$ cat config.mk
export PLATFORM = ihp-sg13g2
export DESIGN_NAME = power_monitor_flat
export DESIGN_NICKNAME = d
export VERILOG_FILES = /design/src/rtl/power_pkg.sv /design/src/rtl/power_monitor_if.sv /design/src/rtl/power_monitor_vote.sv /design/src/rtl/power_monitor.sv /design/src/flat_wrapper.sv
export SDC_FILE = /design/constraint.sdc
export NUM_CORES = 1
export LEC_CHECK = 0
export ABC_AREA = 1
export BUFFER_PORTS_ARGS = -buffer_cell sg13g2_buf_2
export CAP_MARGIN = 10
export CORE_MARGIN = 20
export CORE_UTILIZATION = 40
export DETAILED_ROUTE_END_ITERATION = 6
export PLACE_DENSITY = 0.71
export SLEW_MARGIN = 20
export SYNTH_ARGS = -nofsm -noshare
export SYNTH_HDL_FRONTEND = slang
export SYNTH_HIERARCHICAL = 1
export SYNTH_SLANG_ARGS = --single-unit
export TNS_END_PERCENT = 1
$ cat constraint.sdc
create_clock -name clk -period 3.6 [get_ports clk]
set_input_delay 0.18 -clock clk [delete_from_list [all_inputs] [get_ports clk]]
set_output_delay 0.18 -clock clk [all_outputs]
set_load 0.01 [all_outputs]
$ cat src/rtl/power_pkg.sv
// power_pkg: types and constants shared by the power_monitor block,
// its bus interface and its majority-vote sub-module.
package power_pkg;

   // Monitor sequencing states; IDLE is the power-up state.
   typedef enum logic [1:0] {
      ST_IDLE   = 2'd0,
      ST_SETTLE = 2'd1,
      ST_SAMPLE = 2'd2,
      ST_WAIT   = 2'd3
   } state_t;

   localparam int NUM_CH_DEFAULT = 7;

   // Comparator level that means "good" on an even channel; odd channels
   // are wired with the opposite polarity.
   localparam logic EVEN_EXPECT = 1'b1;

   function automatic logic maj3(input logic a, input logic b, input logic c);
      return (a & b) | (a & c) | (b & c);
   endfunction

   function automatic logic expect_level(input logic odd_ch);
      return odd_ch ? ~EVEN_EXPECT : EVEN_EXPECT;
   endfunction

endpackage

$ cat src/rtl/power_monitor_if.sv
// power_monitor_if: channel-select / comparator inputs from the
// power-management stage, host clear, and the monitor's status outputs.
// Optional macro POWER_MONITOR_FAULT_LOG_EN adds the fault_scan field.
interface power_monitor_if
   import power_pkg::*;
#(
   parameter int NUM_CH = NUM_CH_DEFAULT
) ();
   logic [2:0]        sel;
   logic              data;
   logic              kill_sw;
   logic              clear;
   logic [NUM_CH-1:0] status;
   logic              status_valid;
   logic              fault;
   logic [2:0]        fault_ch;
   logic [15:0]       scan_count;
`ifdef POWER_MONITOR_FAULT_LOG_EN
   logic [15:0]       fault_scan;
`endif
   state_t            state;

   modport slave (
      input  sel, data, kill_sw, clear,
      output status, status_valid, fault, fault_ch, scan_count,
`ifdef POWER_MONITOR_FAULT_LOG_EN
      output fault_scan,
`endif
      output state
   );

   modport master (
      output sel, data, kill_sw, clear,
      input  status, status_valid, fault, fault_ch, scan_count,
`ifdef POWER_MONITOR_FAULT_LOG_EN
      input  fault_scan,
`endif
      input  state
   );
endinterface

$ cat src/rtl/power_monitor_vote.sv
// power_monitor_vote: 3-sample majority voter for the comparator input.
// Handshake: result_valid is a single-cycle qualifier for result, raised
// the cycle after the third sample strobe; there is no ready/backpressure,
// the consumer must take result in that cycle. clr discards partial votes.
module power_monitor_vote
   import power_pkg::*;
(
   input  logic clk,
   input  logic rst_n,
   input  logic clr,
   input  logic data,
   input  logic sample,
   output logic result,
   output logic result_valid
);
   logic [1:0] cnt_q, cnt_d;
   logic       s0_q, s0_d;
   logic       s1_q, s1_d;
   logic       res_q, res_d;
   logic       vld_q, vld_d;

   // Collect two samples, vote on the third one as it arrives.
   always_comb begin
      cnt_d = cnt_q;
      s0_d  = s0_q;
      s1_d  = s1_q;
      res_d = res_q;
      vld_d = 1'b0;
      if (clr) begin
         cnt_d = 2'd0;
      end else if (sample) begin
         case (cnt_q)
            2'd0: begin
               s0_d  = data;
               cnt_d = 2'd1;
            end
            2'd1: begin
               s1_d  = data;
               cnt_d = 2'd2;
            end
            default: begin
               res_d = maj3(s0_q, s1_q, data);
               vld_d = 1'b1;
               cnt_d = 2'd0;
            end
         endcase
      end
   end

   // Voter state registers.
   always_ff @(posedge clk or negedge rst_n) begin
      if (!rst_n) begin
         cnt_q <= 2'd0;
         s0_q  <= 1'b0;
         s1_q  <= 1'b0;
         res_q <= 1'b0;
         vld_q <= 1'b0;
      end else begin
         cnt_q <= cnt_d;
         s0_q  <= s0_d;
         s1_q  <= s1_d;
         res_q <= res_d;
         vld_q <= vld_d;
      end
   end

   assign result       = res_q;
   assign result_valid = vld_q;
endmodule

$ cat src/rtl/power_monitor.sv
// power_monitor: steps through the channel selected by the power-management
// stage, waits for the rail to settle, votes three comparator samples and
// records per-channel good/fault status plus a completed-scan counter.
// Optional macro POWER_MONITOR_FAULT_LOG_EN adds fault_scan, the scan_count
// value captured together with fault_ch.
module power_monitor
   import power_pkg::*;
#(
   parameter logic [9:0] SETTLE_CYCLES = 10'd512,
   parameter int         NUM_CH        = NUM_CH_DEFAULT
) (
   input  logic            clk,
   input  logic            reset_n,
   power_monitor_if.slave  bus
);
   localparam logic [2:0] LAST_CH = 3'(NUM_CH - 1);

   logic [1:0]        rst_sync_q, rst_sync_d;
   logic              rst_n;
   state_t            state_q, state_d;
   logic [2:0]        sel_q, sel_d;
   logic [9:0]        cnt_q, cnt_d;
   logic [1:0]        samp_q, samp_d;
   logic [NUM_CH-1:0] seen_q, seen_d;
   logic [NUM_CH-1:0] status_q, status_d;
   logic              fault_q, fault_d;
   logic [2:0]        fault_ch_q, fault_ch_d;
   logic [15:0]       scan_q, scan_d;
`ifdef POWER_MONITOR_FAULT_LOG_EN
   logic [15:0]       fault_scan_q, fault_scan_d;
`endif
   logic              sel_ok, sel_changed, restart, sample, pass;
   logic              vote_result, vote_valid;

   // Reset shift chain: clears immediately, releases two clocks later.
   always_comb rst_sync_d = {rst_sync_q[0], 1'b1};

   // Reset synchroniser flops.
   always_ff @(posedge clk or negedge reset_n) begin
      if (!reset_n) rst_sync_q <= 2'b00;
      else          rst_sync_q <= rst_sync_d;
   end

   assign rst_n       = rst_sync_q[1];
   assign sel_ok      = ({29'd0, bus.sel} < 32'(NUM_CH));
   assign sel_changed = (bus.sel != sel_q);

   power_monitor_vote u_vote (
      .clk          (clk),
      .rst_n        (rst_n),
      .clr          (state_q != ST_SAMPLE),
      .data         (bus.data),
      .sample       (sample),
      .result       (vote_result),
      .result_valid (vote_valid)
   );

   // Sequencer next state plus status / fault / scan bookkeeping.
   always_comb begin
      state_d    = state_q;
      sel_d      = sel_q;
      cnt_d      = cnt_q;
      samp_d     = samp_q;
      seen_d     = seen_q;
      status_d   = status_q;
      fault_d    = fault_q;
      fault_ch_d = fault_ch_q;
      scan_d     = scan_q;
`ifdef POWER_MONITOR_FAULT_LOG_EN
      fault_scan_d = fault_scan_q;
`endif
      restart = 1'b0;
      sample  = 1'b0;
      pass    = 1'b0;

      if (!bus.kill_sw) begin
         state_d = ST_IDLE;
      end else begin
         case (state_q)
            ST_IDLE: begin
               restart = 1'b1;
               seen_d  = '0;
            end
            ST_SETTLE: begin
               if (sel_changed)                          restart = 1'b1;
               else if (cnt_q == SETTLE_CYCLES - 10'd1)  state_d = ST_SAMPLE;
               else                                      cnt_d   = cnt_q + 10'd1;
            end
            ST_SAMPLE: begin
               if (sel_changed) begin
                  restart = 1'b1;
               end else begin
                  sample = 1'b1;
                  if (samp_q == 2'd2) state_d = ST_WAIT;
                  else                samp_d  = samp_q + 2'd1;
               end
            end
            default: begin
               if (sel_changed) restart = 1'b1;
            end
         endcase
      end

      // An out-of-range channel is latched but parked in WAIT unchecked.
      if (restart) begin
         sel_d   = bus.sel;
         cnt_d   = 10'd0;
         samp_d  = 2'd0;
         state_d = sel_ok ? ST_SETTLE : ST_WAIT;
      end

      if (bus.clear) begin
         fault_d    = 1'b0;
         fault_ch_d = 3'd0;
`ifdef POWER_MONITOR_FAULT_LOG_EN
         fault_scan_d = 16'd0;
`endif
      end

      // A completed vote overrides a coincident clear.
      if (vote_valid && bus.kill_sw) begin
         pass = (vote_result == expect_level(sel_q[0]));
         for (int i = 0; i < NUM_CH; i++) begin
            if (sel_q == 3'(i)) begin
               status_d[i] = pass;
               seen_d[i]   = 1'b1;
            end
         end
         if (!pass) begin
            fault_d = 1'b1;
            if (!fault_q || bus.clear) begin
               fault_ch_d = sel_q;
`ifdef POWER_MONITOR_FAULT_LOG_EN
               fault_scan_d = scan_q;
`endif
            end
         end
         if (sel_q == LAST_CH && scan_q != 16'hFFFF) scan_d = scan_q + 16'd1;
      end
   end

   // Sequencer and result registers.
   always_ff @(posedge clk or negedge rst_n) begin
      if (!rst_n) begin
         state_q    <= ST_IDLE;
         sel_q      <= 3'd0;
         cnt_q      <= 10'd0;
         samp_q     <= 2'd0;
         seen_q     <= '0;
         status_q   <= '0;
         fault_q    <= 1'b0;
         fault_ch_q <= 3'd0;
         scan_q     <= 16'd0;
`ifdef POWER_MONITOR_FAULT_LOG_EN
         fault_scan_q <= 16'd0;
`endif
      end else begin
         state_q    <= state_d;
         sel_q      <= sel_d;
         cnt_q      <= cnt_d;
         samp_q     <= samp_d;
         seen_q     <= seen_d;
         status_q   <= status_d;
         fault_q    <= fault_d;
         fault_ch_q <= fault_ch_d;
         scan_q     <= scan_d;
`ifdef POWER_MONITOR_FAULT_LOG_EN
         fault_scan_q <= fault_scan_d;
`endif
      end
   end

   assign bus.status       = status_q;
   assign bus.status_valid = &seen_q;
   assign bus.fault        = fault_q;
   assign bus.fault_ch     = fault_ch_q;
   assign bus.scan_count   = scan_q;
   assign bus.state        = state_q;
`ifdef POWER_MONITOR_FAULT_LOG_EN
   assign bus.fault_scan   = fault_scan_q;
`endif
endmodule

$ cat src/flat_wrapper.sv
// flat-port wrapper written by rule: the top's interface ports become plain ports
module power_monitor_flat import power_pkg::*;
#(
   parameter logic [9:0] SETTLE_CYCLES = 10'd512,
   parameter int         NUM_CH        = NUM_CH_DEFAULT
)
  (clk, reset_n, bus_sel, bus_data, bus_kill_sw, bus_clear, bus_status, bus_status_valid, bus_fault, bus_fault_ch, bus_scan_count, bus_state);
  power_monitor_if #(.NUM_CH(NUM_CH)) bus_i ();
  input  logic clk;
  input  logic reset_n;
  input wire logic [$bits(bus_i.sel)-1:0] bus_sel;
  input wire logic [$bits(bus_i.data)-1:0] bus_data;
  input wire logic [$bits(bus_i.kill_sw)-1:0] bus_kill_sw;
  input wire logic [$bits(bus_i.clear)-1:0] bus_clear;
  output wire logic [$bits(bus_i.status)-1:0] bus_status;
  output wire logic [$bits(bus_i.status_valid)-1:0] bus_status_valid;
  output wire logic [$bits(bus_i.fault)-1:0] bus_fault;
  output wire logic [$bits(bus_i.fault_ch)-1:0] bus_fault_ch;
  output wire logic [$bits(bus_i.scan_count)-1:0] bus_scan_count;
  output wire logic [$bits(bus_i.state)-1:0] bus_state;
  assign bus_i.sel = bus_sel;
  assign bus_i.data = bus_data;
  assign bus_i.kill_sw = bus_kill_sw;
  assign bus_i.clear = bus_clear;
  assign bus_status = bus_i.status;
  assign bus_status_valid = bus_i.status_valid;
  assign bus_fault = bus_i.fault;
  assign bus_fault_ch = bus_i.fault_ch;
  assign bus_scan_count = bus_i.scan_count;
  assign bus_state = bus_i.state;
  power_monitor #(.SETTLE_CYCLES(SETTLE_CYCLES), .NUM_CH(NUM_CH)) u_core (.clk(clk), .reset_n(reset_n), .bus(bus_i));
endmodule
==> impl_metrics.tcl, run 1 <==
set metrics [dict create \
    hpwl_microns 6450 \
    final_cells 383 \
    worstPathArrival_ns 2.49 \
    r2r_start "u_core/bus.scan_count[0]" \
    core_area_sq_um 12310 \
    grt.total_usage_pct 5.125 \
    hp-start "bus_clear" \
    drt_pass1_iterations 4 \
    drc 0 \
    grt_max_degree 17 \
    report.final.slew_viol_count 0 \
    num_tap_cells 0 \
    drive_gt1_share_pct 19.58 \
    synth_fp_nets 324 \
    cts_setup_buffers 0 \
    crit_start "u_core/bus.scan_count[0]" \
    yosys_warnings 5 \
    critical_path.max_stage_delay_ns 0.28 \
    tightest_slew_ns 0.5097 \
    syn_area_per_cell_sq_um 16.12 \
    dieArea_sq_um 23370 \
    irDropWorstVdd_v 0.006113 \
    io_buffers 37 \
    worstSetupPathType "reg -> reg" \
    area.growth.synth_to_final_pct 15.78 \
    wl_microns 8390 \
    setup_violations 0 \
    relSlewSlack_pct 79.67 \
    critPathLaunchType "flip-flop" \
    holdWs_ns 0.01721 \
    power_frac_comb_pct 2.9 \
    place_area_sq_um 5463 \
    routedWlPerCell_microns 21.91 \
    antennaDiodeCount 0 \
    tns_ns 0 \
    hold_violations 0 \
    power_frac_seq_pct 61.7 \
    yosysSeqAreaShare_pct 56.73 \
    antenna_found_initial 0 \
    cp-end-kind "flip-flop" \
    pwr-share-clk_pct 35.5 \
    rows 29 \
    powerDensity_nw_per_um2 247.8 \
    clk_pin_slew_ns 0.03 \
    die_h_microns 152.9 \
    clock_latency_ns 0.32 \
    syn_area_sq_um 5095 \
    fmax_mhz 437.9 \
    ys_types 28 \
    grt_pass1_vias 2263 \
    layout.nets 388 \
    clkSinkCount 59 \
    cts_buffers 17 \
    intPower_w 0.001246 \
    fin_crit_sh_pct 63.44 \
    switchingPower_w 0.0002154 \
    via_count 2222 \
    initial_utilization_pct 41.38 \
    path_cells "nand2_2 -> nor3_2 -> nand4_1 -> nor3_2 -> nand3_1 -> nor3_2 -> nand3_1 -> nand2_2 -> buf_1 -> nand2_2 -> nand2_1" \
    pin_count 38 \
    synthCells 316 \
    drtIter0Drc 103 \
    die_x_microns 152.9 \
    cts_buffer_depth 2 \
    drv_fanout 1 \
    rsz0062_at_grt "no" \
    ant_nets 0 \
    slowest_stage "nand3_1" \
    status "finished with violations" \
    root_buffer "buf_4" \
    grt_pass1_wl_microns 13670 \
    fin_area_sq_um 5899 \
    fin_crit_ns 2.284 \
    min_path_type "in -> reg" \
    synthFlopType "dfrbpq_1" \
    cts_tree "done" \
    cap_violations 0 \
    viasPerCell 5.802 \
    ys_seq_elements 59 \
    gp_congestion 0.5011 \
    cts-resized-gates 0 \
    switching_share_pct 14.74 \
    power_leakage_nw 422.6 \
    violations "fanout limit" \
    placed_cells 360 \
    htree_levels 4 \
    cp_max_fo 8 \
    clock_skew_ns 0.002194 \
    overflow 0 \
    required_ns 3.80 \
]
-- cell usage after synthesis, types with 6 or more instances --
master | count | share of area [%]
inv_1 | 38 | 4.1
nand3_1 | 34 | 6.1
nand2_1 | 48 | 6.8
nor2_1 | 18 | 2.6
dfrbpq_1 | 59 | 57
o21ai_1 | 32 | 5.7
nor3_1 | 15 | 2.7
nand2_2 | 13 | 2.8
a21oi_1 | 8 | 1.4
nand2b_1 | 6 | 1.1
nor2b_1 | 9 | 1.6
-- layout make-up --
cell class	instances	area [sq um]
sequential	59	2890
tie	1	7.258
clock buffer	17	391.9
inverter	41	232.2
fill	752	6414
clock inverter	5	27.22
timing repair buffer	50	439.1
multi-input combinational	210	1911
-- metal layers --
layer / wire (microns) / vias up / GRT usage (%)
Metal1: - / 1215 / -
Metal4: 94 / 0 / 0
Metal5: 0 / - / 0
Metal2: 4663 / 982 / 12.75
Metal3: 3632 / 25 / 8.276
-- cells in the final DEF, fill, tap and decap left out, types with 12 or more instances in the layout --
cell type  instances
buf_1             12
buf_2             37
buf_8             16
dfrbpq_1          59
inv_1             43
nand2_1           48
nand2_2           13
nand3_1           34
nor2_1            18
nor3_1            15
o21ai_1           32
-- through the flow --
step	setup WS [ns]	util (%)	total power, W
finish	1.316	47.91	0.001461
floorplan	1.856	-	0.0009352
global placement	1.456	44.37	0.0009500
detailed placement	1.310	44.37	0.0009514
global route	1.090	47.91	0.001505
CTS	1.296	47.77	0.001472
-- registers in the layout (all words and copies together) (netlist names), 2 cells and up --
signal                 flops
u_core/bus.scan_count     16
u_core/cnt_q              10
u_core/rst_sync_q          2
u_core/bus.fault_ch        3
u_core/sel_q               3
u_core/bus.state           2
u_core/samp_q              2
u_core/seen_q              7
u_core/u_vote/cnt_q        2
u_core/bus.status          7
-- final timing paths --
check / end / slack [ns] / cells after the start
max: u_core/bus.scan_count[10] / 1.32 / 11
max in group asynchronous: u_core/samp_q[0] / 2.21 / 4
min in group asynchronous: u_core/bus.scan_count[14] / 0.36 / 0
min reg2reg: u_core/rst_sync_q[1] / 0.20 / 0
max reg2reg: u_core/bus.scan_count[10] / 1.32 / 11
min: u_core/bus.fault / 0.02 / 2
-- what timing repair did --
| action | 4_1_cts | 5_1_grt |
|---|---|---|
| setup endpoints to repair | 0 | 0 |
| hold endpoints to repair | 0 | 2 |
| hold buffers | 0 | 1 |
-- worst max-delay path, delay by kind of cell (launching register included) --
kind,cells,cell delay (ns)
DFF,1,0.23
buffers and inverters,1,0.24
and+or+nand+nor,10,1.70
-- power groups by stage --
stage / logic, W / clock network [W] / registers (W)
6_report: 0.0000418 / 0.000518 / 0.000901
4_1_cts: 0.0000417 / 0.000529 / 0.000901
3_3_place_gp: 0.0000405 / 0 / 0.000910
2_1_floorplan: 0.0000203 / 0 / 0.000915
5_1_grt: 0.0000473 / 0.000556 / 0.000902
3_5_place_dp: 0.0000414 / 0 / 0.000910
-- logic make-up (layout without fill, tap and decap cells) --
logic type                Yosys count  in the layout  synth area share, %
other                               1              1               0.1425
DFF                                59             59                56.73
buffers and inverters              46            113                5.627
AOI/OAI and AO/OA                  43             43                7.798
and+or+nand+nor                   157            157                26.85
xor gates and xnor gates           10             10                2.849
(Power assumes the default switching activity.)
==> inputs of run 2 (changes only) <==
==> constraint.sdc (replaced) <==
create_clock -name clk -period 2.2 [get_ports clk]
set_input_delay 0.11 -clock clk [delete_from_list [all_inputs] [get_ports clk]]
set_output_delay 0.11 -clock clk [all_outputs]
set_load 0.01 [all_outputs]
==> run 2 against run 1 <==
  * Flip-flop and latch count unchanged
  * Clock-buffer cell count unchanged
  * Die area did not move
  * Via count grew 1.2%
  * Combinational power is 82% higher
  * The run still ends with fanout limit unresolved
  * Critical endpoint is now u_core/bus.scan_count[9]
  * Largest cell class unchanged
  * Maximum frequency up 11%
  * Critical path depth is the same
  * Sequential power is 64% higher
==> impl_metrics.tcl, run 2 (synthesis gave the netlist of run 1 again) <==
set metrics [dict create \
    clkSinkCount 59 \
    path_cells "nand2_2 -> nor3_2 -> nand4_1 -> nor3_2 -> nand3_1 -> nor3_2 -> nand3_1 -> buf_1 -> buf_1 -> nand3_1 -> nand2_1" \
    hpwl_microns 6296 \
    worstSetupPathType "reg -> reg" \
    cap_violations 0 \
    cp_num_buf_inv 2 \
    report.final.slew_viol_count 0 \
    setup_violations 0 \
    r2r_slack_ns 0.14 \
    antenna_found_initial 0 \
    worstHoldEndpoint "u_core/bus.state[1]" \
    root_buffer "buf_4" \
    irDropWorstVdd_v 0.003804 \
    holdWs_ns 0.03555 \
    min_path_cells 3 \
    reg2reg_to "u_core/bus.scan_count[9]" \
    antennaDiodeCount 0 \
    core_area_sq_um 12310 \
    hp-start "bus_kill_sw" \
    status "finished with violations" \
    drtIter0Drc 90 \
    fin_crit_sh_pct 93.41 \
    htree_levels 4 \
    cts_tree "done" \
    r2r_start "u_core/bus.scan_count[0]" \
    critPathLaunchType "flip-flop" \
    grt.total_usage_pct 5.087 \
    rr_worst_depth 11 \
    rows 29 \
    wl_microns 8415 \
    io_buffers 37 \
    grt_pass1_vias 2241 \
    clock_latency_ns 0.33 \
    fin_area_sq_um 6051 \
    largest_register_ffs 16 \
    drt_pass1_iterations 4 \
    min_path_type "in -> reg" \
    gp_congestion 0.4995 \
    grt_pass1_wl_microns 13470 \
    tightest_slew_ns 0.4676 \
    fill_cells 729 \
    critical_path.max_stage_delay_ns 0.25 \
    fin_crit_ns 2.055 \
    slowest_stage "nand4_1" \
    overflow 0 \
    layout.nets 400 \
    powerDensity_nw_per_um2 397.9 \
    wl_metal3_microns 3795 \
    num_tap_cells 0 \
    final_cell_mix "59 x dfrbpq_1, 48 x nand2_1, 43 x inv_1, 38 x buf_2, 34 x nand3_1" \
    grt_max_degree 17 \
    routed.top_layer "Metal4" \
    layout_commonest_cell "dfrbpq_1" \
    die_x_microns 152.9 \
    routedWlPerCell_microns 21.30 \
    seq_area_sq_um 2890 \
    violations "fanout limit" \
    fmax_mhz 486.6 \
    initial_utilization_pct 41.38 \
    clock_skew_ns 0.005430 \
    via_count 2248 \
    multiInputGateArea_sq_um 1911 \
    cpLargestDelayFamily "simple AND/OR/NAND/NOR gates" \
    clk_pin_slew_ns 0.03 \
    worstPathArrival_ns 2.27 \
    relSlewSlack_pct 81.35 \
    route.metal4.wl_microns 66 \
    place_area_sq_um 5479 \
    power_leakage_nw 419.2 \
    hold_violations 0 \
    cts_buffers 17 \
    pin_count 38 \
    required_ns 2.41 \
    drc 0 \
    cp_max_fo 8 \
    wl_metal2_microns 4553 \
    die_h_microns 152.9 \
    cp-end-kind "flip-flop" \
    drv_fanout 1 \
    viasPerCell 5.691 \
    cts_buffer_depth 2 \
    drive_gt1_share_pct 19.24 \
    ant_nets 0 \
    area.growth.synth_to_final_pct 18.77 \
    dieArea_sq_um 23370 \
]
[run 2: cell count changes in the layout (fill, tap and decap cells not counted)]
cell / before / now
buf_1: 12 / 16
dlygate4sd3_1: 1 / 8
buf_2: 37 / 38
[run 2: area by class of cell]
cell class	count	area share (%)
clock buffer	17	6.477
clock inverter	5	0.4498
inverter	41	3.838
multi-input combinational	210	31.57
sequential	59	47.77
tie	1	0.1199
timing repair buffer	62	9.775
[run 2: power by group]
part | switching, W | total, W | internal, W
Combinational | 0.0000470 | 0.0000759 | 0.0000289
Clock | 0.000303 | 0.000856 | 0.000553
Sequential | 0.0000109 | 0.00148 | 0.00146
[run 2: per-stage QoR]
| stage | instances | setup TNS [ns] | total power (W) | setup WS, ns | utilization (%) |
|---|---|---|---|---|---|
| CTS | 392 | 0 | 0.002429 | 0.1123 | 48.97 |
| floorplan | 316 | 0 | 0.001530 | 0.4556 | - |
| global route | 395 | -0.2296 | 0.002483 | -0.04613 | 49.15 |
| detailed placement | 362 | 0 | 0.001556 | 0.1219 | 44.50 |
| finish | 395 | 0 | 0.002408 | 0.1450 | 49.15 |
| global placement | 362 | 0 | 0.001555 | 0.2898 | 44.50 |
[run 2: worst max-delay path by stage]
stage                                   from                         to  slack, ns  cells after the start
global placement    u_core/bus.scan_count[0]  u_core/bus.scan_count[10]       0.29                     11
finish              u_core/bus.scan_count[0]   u_core/bus.scan_count[9]       0.14                     11
detailed placement  u_core/bus.scan_count[0]   u_core/bus.scan_count[9]       0.12                     11
CTS                 u_core/bus.scan_count[0]   u_core/bus.scan_count[9]       0.11                     11
global route        u_core/bus.scan_count[0]   u_core/bus.scan_count[9]      -0.05                     11
floorplan           u_core/bus.scan_count[0]   u_core/bus.scan_count[4]       0.46                     11
[run 2: what timing repair did]
action	in CTS	in global routing
endpoints found under the setup margin	0	8
resized for setup	0	0
hold buffers	8	0
hold endpoints to repair	9	0
setup buffers	0	3
[run 2: layer usage]
layer	vias to the layer above	GRT usage, %
Metal1	1236	-
Metal2	999	12.61
Metal3	13	8.247
Metal4	0	0
Metal5	-	0
[run 2: worst register-to-register path, delay by kind of cell (launching register included)]
kind | cells | stage delay, ns
and+or+nand+nor | 9 | 1.40
buffers and inverters | 2 | 0.30
DFF | 1 | 0.23
